===== config.mk =====
export PLATFORM = ihp-sg13g2
export DESIGN_NAME = ifft_input_loader
export DESIGN_NICKNAME = d
export VERILOG_FILES = /design/src/rtl/ifft_input_loader_pkg.sv /design/src/rtl/ifft_bitrev.sv /design/src/rtl/ifft_input_loader.sv
export SDC_FILE = /design/constraint.sdc
export NUM_CORES = 1
export LEC_CHECK = 0
export ABC_AREA = 1
export BUFFER_PORTS_ARGS = -buffer_cell sg13g2_buf_2
export CORE_MARGIN = 20
export CORE_UTILIZATION = 50
export CTS_CLUSTER_DIAMETER = 60
export DETAILED_ROUTE_END_ITERATION = 10
export PLACE_DENSITY = 0.72
export SYNTH_ARGS = -nofsm -noshare
export SYNTH_HDL_FRONTEND = slang
export SYNTH_SLANG_ARGS = --single-unit

===== constraint.sdc =====
create_clock -name clk -period 1.2 [get_ports clk]
set_clock_uncertainty 0.2 [all_clocks]
set_input_delay 0.06 -clock clk [delete_from_list [all_inputs] [get_ports clk]]
set_output_delay 0.06 -clock clk [all_outputs]
set_load 0.1 [all_outputs]

===== src/rtl/ifft_input_loader_pkg.sv =====
// Shared IFFT definitions: default frame geometry and loader state encoding.
package ifft_input_loader_pkg;
  localparam int IFFT_DATA_W   = 16;
  localparam int IFFT_N_POINTS = 16;
  localparam int IFFT_ADDR_W   = 4;

  typedef enum logic {
    LOAD = 1'b0,
    FULL = 1'b1
  } state_t;
endpackage


===== src/rtl/ifft_bitrev.sv =====
// Combinational ADDR_W-bit index reversal; shared with the IFFT controller.
module ifft_bitrev #(
  parameter int ADDR_W = 4
) (
  input  logic [ADDR_W-1:0] idx,
  output logic [ADDR_W-1:0] rev
);
  always_comb begin
    rev = '0;
    for (int i = 0; i < ADDR_W; i++) rev[i] = idx[ADDR_W-1-i];
  end
endmodule


===== src/rtl/ifft_input_loader.sv =====
// Loads a 16-point complex frame in bit-reversed order and holds it until released.
// Optional in_last framing check: define IFFT_LOADER_FRAME_CHK_EN.
module ifft_input_loader
  import ifft_input_loader_pkg::*;
#(
  parameter int DATA_W   = IFFT_DATA_W,
  parameter int N_POINTS = IFFT_N_POINTS,
  parameter int ADDR_W   = IFFT_ADDR_W
) (
  input  logic              clk,
  input  logic              rst_n,
  input  logic              in_valid,
  input  logic [DATA_W-1:0] in_re,
  input  logic [DATA_W-1:0] in_im,
  input  logic              in_last,
  output logic              in_ready,
  output logic              frame_ready,
  input  logic [ADDR_W-1:0] rd_addr,
  output logic [DATA_W-1:0] rd_re,
  output logic [DATA_W-1:0] rd_im,
  input  logic              frame_release,
  output logic              frame_err
);
  localparam logic [ADDR_W-1:0] LAST_CNT = ADDR_W'(N_POINTS - 1);

  state_t            state, state_nxt;
  logic [ADDR_W-1:0] cnt;
  logic [ADDR_W-1:0] wr_idx;
  logic              accept;
  logic              cnt_last;
  logic              restart;
  logic [DATA_W-1:0] mem_re [N_POINTS];
  logic [DATA_W-1:0] mem_im [N_POINTS];

  assign accept   = in_valid && in_ready;
  assign cnt_last = (cnt == LAST_CNT);

  ifft_bitrev #(.ADDR_W(ADDR_W)) u_bitrev (
    .idx (cnt),
    .rev (wr_idx)
  );

`ifdef IFFT_LOADER_FRAME_CHK_EN
  // Early in_last restarts the frame; a missing in_last only flags the error.
  assign restart = accept && in_last && !cnt_last;

  always_ff @(posedge clk or negedge rst_n) begin
    if (!rst_n)                              frame_err <= 1'b0;
    else if (accept && (in_last != cnt_last)) frame_err <= 1'b1;
  end
`else
  logic unused_last;
  assign unused_last = in_last;
  assign restart     = 1'b0;
  assign frame_err   = 1'b0;
`endif

  always_ff @(posedge clk or negedge rst_n) begin
    if (!rst_n) state <= LOAD;
    else        state <= state_nxt;
  end

  always_comb begin
    state_nxt = state;
    case (state)
      LOAD:    if (accept && cnt_last) state_nxt = FULL;
      FULL:    if (frame_release)      state_nxt = LOAD;
      default: state_nxt = LOAD;
    endcase
  end

  always_comb begin
    in_ready    = 1'b0;
    frame_ready = 1'b0;
    in_ready    = (state == LOAD);
    frame_ready = (state == FULL);
  end

  always_ff @(posedge clk or negedge rst_n) begin
    if (!rst_n)      cnt <= '0;
    else if (accept) cnt <= restart ? '0 : cnt + ADDR_W'(1);
  end

  // Read port runs every cycle regardless of state.
  always_ff @(posedge clk or negedge rst_n) begin
    if (!rst_n) begin
      for (int i = 0; i < N_POINTS; i++) begin
        mem_re[i] <= '0;
        mem_im[i] <= '0;
      end
      rd_re <= '0;
      rd_im <= '0;
    end else begin
      if (accept) begin
        mem_re[wr_idx] <= in_re;
        mem_im[wr_idx] <= in_im;
      end
      rd_re <= mem_re[rd_addr];
      rd_im <= mem_im[rd_addr];
    end
  end
endmodule


==> results of run 1 <==
## registers in the layout, indices dropped and copies added (netlist names)
signal / count
frame_ready: 1
cnt: 4
rd_im: 16
mem_re: 256
mem_im: 256
rd_re: 16
## cells in the mapped netlist
cell	number	area (sq um)
a21oi_1	41	372.0
buf_1	59	428.2
buf_8	45	1061
buf_4	81	1176
o21ai_1	513	4654
inv_1	206	1121
buf_16	6	272.2
nor2_2	5	54.43
a22oi_1	1	10.85
inv_4	1	10.89
nand2b_1	224	2032
buf_2	65	589.7
nand2_1	830	6024
nor3_2	2	32.66
nor2_1	84	609.6
nand3b_1	28	355.6
nand3_1	343	3112
nand2_2	9	97.98
nand4_1	1	10.89
inv_2	2	14.52
dfrbpq_1	549	26890
xnor2_1	3	43.55
inv_8	1	18.14
tielo	1	7.258
## logic make-up (layout without fill, tap and decap cells)
| kind of cell | after synthesis | in the layout | share of synthesized area, % |
|---|---|---|---|
| and+or+nand+nor | 1526 | 1526 | 25.16 |
| AOI/OAI and AO/OA | 555 | 555 | 10.28 |
| DFF | 549 | 549 | 54.88 |
| buffers and inverters | 466 | 1154 | 9.575 |
| xor gates and xnor gates | 3 | 3 | 0.08886 |
| other | 1 | 2 | 0.01481 |
## layer usage
metal	routed length (um)	vias up	global-route usage, %
Metal5	528	-	0
Metal4	14430	56	0.6818
Metal3	54540	1860	18.92
Metal2	64820	12550	29.96
Metal1	-	11810	-
## through the flow
stage                hold WS, ns  utilization, %
global route            -0.07370           69.11
global placement         0.07011           56.12
floorplan               -0.06615               -
CTS                    -0.002959           65.61
finish              -0.000009881           69.12
detailed placement       0.07721           56.15
## what timing repair did
item	in CTS	in global routing
hold endpoints to repair	388	1
gates resized for setup	312	344
setup buffers	56	41
pin swaps	14	23
hold buffers	40	2
setup endpoints to repair	509	537
## tightest hold or removal path, stage by stage
cell and delay, ns:
buf_2 0.12, buf_4 0.16, nand3_1 0.08, nand2_1 0.07
## power by group
part | internal [uW] | total, uW | switching (uW)
clock network | 12500 | 18700 | 6180
logic | 8550 | 17500 | 8950
registers | 35700 | 39000 | 3310
total | 56800 | 75200 | 18400
## layout make-up
| cell class | count | share of cell area (%) |
|---|---|---|
| sequential | 549 | 40.18 |
| multi-input combinational | 2084 | 26.98 |
| timing repair buffer | 830 | 23.98 |
| clock buffer | 106 | 7.020 |
| inverter | 210 | 1.740 |
| clock inverter | 8 | 0.07860 |
| tie | 1 | 0.01084 |
| antenna | 1 | 0.008131 |
## how the worst max path moves through the flow
stage	startpoint	endpoint	slack, ns	depth (start not counted)
floorplan	frame_ready	mem_im[5]	-0.25	11
CTS	frame_ready	frame_ready	-0.21	10
global route	cnt[2]	mem_re[137]	-0.53	6
global placement	frame_ready	mem_re[246]	-0.19	8
finish	frame_ready	mem_re[254]	-0.43	11
detailed placement	frame_ready	mem_re[62]	-0.36	10
## layout by cell type (no fill, tap or decap), drive strengths merged
cell type and instances:
buf 896, nand2 839, dfrbpq 549, o21ai 513
nand3 343, nand2b 224, inv 218, nor2 89
a21oi 41, dlygate4sd3 40, nand3b 28, xnor2 3
nor3 2, antennanp 1, a22oi 1, nand4 1
tielo 1
==> flow_summary.ini, run 1 <==
[pwr]
total_leakage_power_uw = 2.644
peakVddDrop_mv = 30.95
power.density_nw_per_um2 = 1124
p_total_uw = 75210

[global_route]
antenna_found_initial = 1
track_usage_pct = 12.10
via_count_of_the_first_global_routing_pass = 24440
global_route.overflow_total = 0
first_pass_grt_wire_length_um = 180100
maximum_number_of_pins_on_one_net_before_global_route_repair = 17

[logic_synthesis]
synthCells = 3100
yosys.cell_types.count = 24
yosysSeqAreaShare_pct = 54.88
synthesis.area_sq_um = 49000
ys_seq_elements = 549
synth.avg_cell_area_sq_um = 15.81
mappedNetlistNets = 3141
synth_warnings = 1

[floorplan]
die_height_um = 353.1
design.core.area_sq_um = 96860
rows = 82
taps = 0
die_area_sq_um = 124700
fp.dieW_um = 353.1
io_pins = 76
initial_utilization_pct = 50.59

[final_layout]
fin_nets = 3809
post_route_cells_drive_above_1_share_pct = 23.02
syn_to_final_growth_pct = 36.61
fillerInstances = 3789
post_layout_instance_count_excluding_filler_cells = 3789
layout.cell_area.non_filler_sq_um = 66940
layout.area.seq_sq_um = 26900
multi_input_gate_area_in_the_final_layout_sq_um = 18060

[clocking]
total_clock_buffers_created_by_cts = 92
cts_htree_levels = 4
insertion_delay_ns = 0.35
cts-root-to-sink-buffers = 3
cts.sink_count = 549
clk_pin_slew_ns = 0.03
cts_tree = built
cts_root_buffer = buf_16

[critical_path]
critPathArrivalTime_ns = 1.60
critical-path-slowest-cell = dfrbpq_2
reg2reg_path_depth = 11
critical_path.max_fanout = 7
worst-r2r-setup-slack_ns = -0.43
worstSetupEndpointType = flip-flop
critical-path-max-stage-delay_ns = 0.21
critPathLaunchType = flip-flop
timing.rr.end = mem_re[254]
worstPathBufferInverterCount = 7
critical_path.top_delay_family = buffers and inverters
critical_path_class = reg -> reg
worst-endpoint-required_ns = 1.17
critical_path.cell_chain = inv_8 -> nand2_2 -> buf_1 -> nor3_2 -> buf_1 -> nand2_2 -> buf_8 -> buf_16 -> buf_2 -> buf_8 -> o21ai_1
r2r-start = frame_ready

[route]
drt-vias-per-instance = 6.935
detail-route-antenna-nets = 0
drt_first_iter_violations = 2386
detail_route.wirelength_um = 134300
detail_route.wl_per_cell_um = 35.45
drc_violation_count_after_routing = 0
dr_total_vias = 26280
drtPass1Iterations = 5

[sta]
setup_violations = 522
max_fanout_violation_count = 1
timing.final.ws_setup_ns = -0.4291
timing.fmax_ghz = 0.6138
slew_viol_final = 0
slew_headroom_pct = 87.87
finalHoldWorstSlack_ns = -0.000009881
period_minus_slack_ns = 1.629
unrepaired_setup_endpoints_after_global_routing = yes
final_period_util_pct = 135.8
report.final.hold_viol_count = 1
worst-slew-pin-transition_ns = 0.3043
setup_total_negative_slack_ns = -141.40

[placement]
pre_cts_ws_ns = -0.3577
placed_cells_incl_taps = 3558
gp_congestion = 0.4953
hpwl_um = 80430
port-buffer-count = 73
post_dp_cell_area_sq_um = 54380

[status]
outcome = complete, but fails checks
failed_checks = negative hold slack, max-fanout violations, negative setup slack

[run]
number_of_max_cap_violations = 0

[min_path]
min_delay_path_depth = 4
endpoint_of_the_worst_hold_path = rd_re[15]
hp-class = in -> reg
hold_start = rd_addr[3]
Note: power is estimated with default switching activity, not from simulation.
==> inputs of run 2 (changes only) <==
--- a/config.mk
+++ b/config.mk
@@ -7,11 +7,14 @@
 export LEC_CHECK = 0
 export ABC_AREA = 1
 export BUFFER_PORTS_ARGS = -buffer_cell sg13g2_buf_2
+export CAP_MARGIN = 20
 export CORE_MARGIN = 20
 export CORE_UTILIZATION = 50
 export CTS_CLUSTER_DIAMETER = 60
 export DETAILED_ROUTE_END_ITERATION = 10
+export GPL_TIMING_DRIVEN = 0
 export PLACE_DENSITY = 0.72
+export SKIP_CTS_REPAIR_TIMING = 1
 export SYNTH_ARGS = -nofsm -noshare
 export SYNTH_HDL_FRONTEND = slang
 export SYNTH_SLANG_ARGS = --single-unit
==> flow_summary.ini, run 2 (synthesis gave the netlist of run 1 again) <==
[placement]
port-buffer-count = 70
gp_congestion = 0.4950
pre_cts_ws_ns = -0.9617
hpwl_um = 113300

[clocking]
cts_htree_levels = 4
cts.sink_count = 549
insertion_delay_ns = 0.33
cts_root_buffer = buf_16
clk_pin_slew_ns = 0.02
cts-root-to-sink-buffers = 3
total_clock_buffers_created_by_cts = 88
cts_tree = built

[sta]
timing.final.ws_setup_ns = -0.4059
setup_violations = 734
finalHoldWorstSlack_ns = -0.06873
slew_headroom_pct = 84.55
period_minus_slack_ns = 1.606
timing.fmax_ghz = 0.6227
worst-slew-pin-transition_ns = 0.3873
slew_viol_final = 0
setup_total_negative_slack_ns = -169.01
unrepaired_setup_endpoints_after_global_routing = yes
max_fanout_violation_count = 1
final_period_util_pct = 133.8
report.final.hold_viol_count = 1

[floorplan]
die_area_sq_um = 124700
io_pins = 76
rows = 82
initial_utilization_pct = 50.59
design.core.area_sq_um = 96860
taps = 0
die_height_um = 353.1
fp.dieW_um = 353.1

[route]
detail_route.wirelength_um = 151200
drc_violation_count_after_routing = 0
dr_total_vias = 26190
drtPass1Iterations = 5
drt-vias-per-instance = 6.968
detail-route-antenna-nets = 0
detail_route.wl_per_cell_um = 40.23
drt_first_iter_violations = 2630

[final_layout]
syn_to_final_growth_pct = 30.48
most-common-layout-cells = nand2_1, dfrbpq_1, o21ai_1, nand3_1, buf_1
layout.area.seq_sq_um = 26900
fillerInstances = 4361
multi_input_gate_area_in_the_final_layout_sq_um = 17910
biggestRegsByFlops = mem_im: 256 flops, mem_re: 256 flops
fin_nets = 3782
post_route_cells_drive_above_1_share_pct = 18.52
layout_commonest_cell = nand2_1
num_antenna_cells = 0

[status]
outcome = complete, but fails checks
failed_checks = negative hold slack, max-fanout violations, negative setup slack

[global_route]
antenna_found_initial = 0
global_route.overflow_total = 0
maximum_number_of_pins_on_one_net_before_global_route_repair = 17
track_usage_pct = 14.26
first_pass_grt_wire_length_um = 198500
via_count_of_the_first_global_routing_pass = 24040

[critical_path]
critical_path.max_fanout = 8
critPathLaunchType = flip-flop
worst-endpoint-required_ns = 1.19
critPathArrivalTime_ns = 1.59
worstSetupEndpointType = flip-flop
critical_path_class = reg -> reg

[pwr]
total_leakage_power_uw = 2.673
peakVddDrop_mv = 48.39
power.density_nw_per_um2 = 1137

[min_path]
hp-class = in -> reg

[run]
number_of_max_cap_violations = 0
[run 2: cell types whose count changed in the layout (fill, tap and decap cells not counted), moves of 28 or more]
| cell | before | now |
|---|---|---|
| buf_1 | 228 | 305 |
| buf_8 | 200 | 64 |
| dlygate4sd3_1 | 40 | 68 |
| nand2_1 | 651 | 691 |
| nand2_2 | 188 | 148 |
| buf_4 | 29 | 65 |
[run 2: area by class of cell]
class                           count  share of cell area (%)
Tie cell                            1                 0.01135
Sequential cell                   549                   42.07
Buffer                            256                   7.869
Timing Repair Buffer              551                   13.19
Inverter                          210                   1.827
Multi-Input combinational cell   2084                   28.02
Clock buffer                       98                   6.918
Clock inverter                     10                  0.1022
[run 2: where the power goes]
group	switching, uW	total (uW)	internal, uW
Combinational	8730	16500	7730
Sequential	2860	38500	35700
Clock	5880	17700	11800
Total	17500	72700	55200
[run 2: final timing paths]
kind	slack, ns	to	from	depth (start not counted)
setup reg to reg	-0.41	mem_re[158]	frame_ready	11
min in group asynchronous	0.23	mem_re[233]	rst_n	4
setup / recovery	-0.41	mem_re[158]	frame_ready	11
hold reg to reg	0.08	mem_re[89]	mem_re[89]	2
hold / removal	-0.07	cnt[1]	in_valid	6
max in group asynchronous	-0.27	mem_im[137]	rst_n	7
[run 2: metal layers]
| layer | up-vias | GRT usage (%) | wire (um) | part of all wire (%) |
|---|---|---|---|---|
| Metal1 | 11770 | - | - | - |
| Metal2 | 12580 | 33.36 | 66280 | 44 |
| Metal3 | 1765 | 22.26 | 64950 | 43 |
| Metal4 | 80 | 2.684 | 18810 | 12 |
| Metal5 | - | 0.09199 | 1187 | 0.78 |
[run 2: critical path: stages (launching register included)]
cell	delay, ns
dfrbpq_2	0.20
inv_8	0.03
nand2_2	0.12
nor3_2	0.17
buf_2	0.14
buf_1	0.10
nand2_2	0.08
buf_8	0.10
buf_16	0.08
buf_16	0.08
buf_16	0.07
o21ai_1	0.10
[run 2: stage by stage]
step	cell area (sq um)	util (%)	instances	power, uW
after floorplan	49920	-	3100	47220
after global placement	50550	52.19	3170	50720
after detailed placement	53030	54.75	3512	51610
after CTS	57520	59.39	3620	69180
after global routing	63940	66.01	3759	74800
final	63940	66.01	3759	72680
==> inputs of run 3 (changes only) <==
--- a/config.mk
+++ b/config.mk
@@ -8,6 +8,7 @@
 export ABC_AREA = 1
 export BUFFER_PORTS_ARGS = -buffer_cell sg13g2_buf_2
 export CAP_MARGIN = 20
+export CORE_ASPECT_RATIO = 0.6
 export CORE_MARGIN = 20
 export CORE_UTILIZATION = 50
 export CTS_CLUSTER_DIAMETER = 60
==> flow_summary.ini, run 3 (synthesis gave the netlist of run 1 again) <==
[global_route]
first_pass_grt_wire_length_um = 200200
antenna_found_initial = 0
maximum_number_of_pins_on_one_net_before_global_route_repair = 17
global_route.overflow_total = 0
track_usage_pct = 14.27
via_count_of_the_first_global_routing_pass = 23760

[sta]
report.final.hold_viol_count = 1
slew_headroom_pct = 80.88
slew_viol_final = 0
timing.final.ws_setup_ns = -0.4505
timing.fmax_ghz = 0.6059
setup_violations = 552
max_fanout_violation_count = 1
setup_total_negative_slack_ns = -142.81
unrepaired_setup_endpoints_after_global_routing = yes
final_period_util_pct = 137.5
worst-slew-pin-transition_ns = 0.4795
finalHoldWorstSlack_ns = -0.1592
period_minus_slack_ns = 1.650

[route]
detail-route-antenna-nets = 0
drc_violation_count_after_routing = 0
detail_route.wl_per_cell_um = 41.96
drt_first_iter_violations = 2393
drt-vias-per-instance = 6.940
dr_total_vias = 26390
detail_route.wirelength_um = 159500
drtPass1Iterations = 5

[status]
outcome = complete, but fails checks
failed_checks = negative hold slack, max-fanout violations, negative setup slack

[floorplan]
design.core.area_sq_um = 96130
fp.dieW_um = 444.2
die_height_um = 282.5
io_pins = 76
taps = 0
rows = 63
die_area_sq_um = 125500
initial_utilization_pct = 50.97

[clocking]
total_clock_buffers_created_by_cts = 86
cts_root_buffer = buf_16
cts_tree = built
cts-root-to-sink-buffers = 3
cts_htree_levels = 4
clk_pin_slew_ns = 0.02
insertion_delay_ns = 0.34
cts.sink_count = 549

[final_layout]
post_route_cells_drive_above_1_share_pct = 22.51
layout.area.seq_sq_um = 26900
post_layout_instance_count_excluding_filler_cells = 3802
layout_commonest_cell = nand2_1
finish.utilization_pct = 70.28
syn_to_final_growth_pct = 37.87
num_antenna_cells = 0
biggestRegsByFlops = mem_im: 256 flops, mem_re: 256 flops
most-common-layout-cells = nand2_1, dfrbpq_1, o21ai_1, nand3_1, buf_16
fin_nets = 3832
layout.cell_area.non_filler_sq_um = 67560
multi_input_gate_area_in_the_final_layout_sq_um = 18090
fillerInstances = 3935

[critical_path]
critical_path.top_delay_family = buffers and inverters
critical-path-max-stage-delay_ns = 0.21
timing.rr.end = cnt[0]
reg2reg_path_depth = 16
critPathLaunchType = flip-flop
worstPathBufferInverterCount = 14
worstSetupEndpointType = flip-flop
r2r-start = frame_ready
critical_path_class = reg -> reg
critical_path.cell_chain = inv_8 -> nand2_2 -> buf_1 -> buf_1 -> buf_1 -> buf_1 -> buf_1 -> buf_1 -> buf_1 -> buf_1 -> buf_1 -> buf_1 -> buf_1 -> buf_1 -> buf_1 -> xnor2_1
critical-path-slowest-cell = dfrbpq_2
critPathArrivalTime_ns = 1.67
worst-r2r-setup-slack_ns = -0.45
worst-endpoint-required_ns = 1.22
critical_path.max_fanout = 4
critical_path.most_common_cell = buf_1

[pwr]
power.density_nw_per_um2 = 1108
total_leakage_power_uw = 2.517
peakVddDrop_mv = 53.54
p_total_uw = 74850

[min_path]
hp-class = in -> reg
endpoint_of_the_worst_hold_path = cnt[1]
hold_start = in_valid
min_delay_path_depth = 5

[placement]
gp_congestion = 0.4909
hpwl_um = 114200
placed_cells_incl_taps = 3515
port-buffer-count = 70
post_dp_cell_area_sq_um = 53050

[run]
number_of_max_cap_violations = 0
run 3: changes by cell type in the layout (fill, tap and decap cells not counted):
| cell | delta |
|---|---|
| buf_16 | +73 |
| nand2_1 | -49 |
| nand2_2 | +49 |
| buf_1 | -45 |
| buf_8 | +30 |
| dlygate4sd3_1 | -16 |
| buf_2 | +13 |
| inv_1 | -7 |
| buf_4 | -4 |
| inv_4 | -1 |
run 3: per-layer routing:
metal   part of all wire [%]  wire [um]  vias to the layer above  track usage (%)
Metal2                    42      67660                    12500            28.57
Metal3                    47      74820                     1861            26.85
Metal1                     -          -                    11870                -
Metal4                   8.6      13660                      153           0.8902
Metal5                   2.1       3396                        -           0.8051
run 3: where the power goes:
part,total (uW),switching (uW),internal [uW]
clock network,17900,6140,11700
logic,18300,9360,8990
registers,38600,2970,35700
run 3: area by class of cell:
class	count	share of cell area [%]
Multi-Input combinational cell	2084	26.78
Inverter	210	1.735
Timing Repair Buffer	612	17.01
Clock inverter	2	0.01880
Tie cell	1	0.01074
Buffer	247	8.121
Sequential cell	549	39.81
Clock buffer	97	6.513
run 3: worst max path at each step:
stage                     start         end  slack [ns]  depth (start not counted)
floorplan           frame_ready   mem_im[5]       -0.25                         11
global placement          rst_n      cnt[2]       -5.92                          1
detailed placement   rd_addr[0]   rd_im[13]       -0.91                         10
CTS                 frame_ready  mem_re[34]       -0.89                         13
global route        frame_ready  mem_re[10]       -0.54                         13
finish              frame_ready      cnt[0]       -0.45                         16
run 3: worst reg2reg max path: stages (launching register included):
cell and delay, ns:
dfrbpq_2 0.21, inv_8 0.03, nand2_2 0.10, buf_1 0.09, buf_1 0.06, buf_1 0.06
buf_1 0.06, buf_1 0.07, buf_1 0.08, buf_1 0.08, buf_1 0.06, buf_1 0.06
buf_1 0.07, buf_1 0.07, buf_1 0.07, buf_1 0.08, xnor2_1 0.09
run 3: stage by stage:
stage | hold slack, ns | worst slack, ns
6_report | -0.1592 | -0.4505
5_1_grt | -0.2172 | -0.5396
4_1_cts | -0.4006 | -0.8920
3_5_place_dp | 0.005003 | -0.9078
3_3_place_gp | -0.003909 | -5.918
2_1_floorplan | -0.06615 | -0.2461
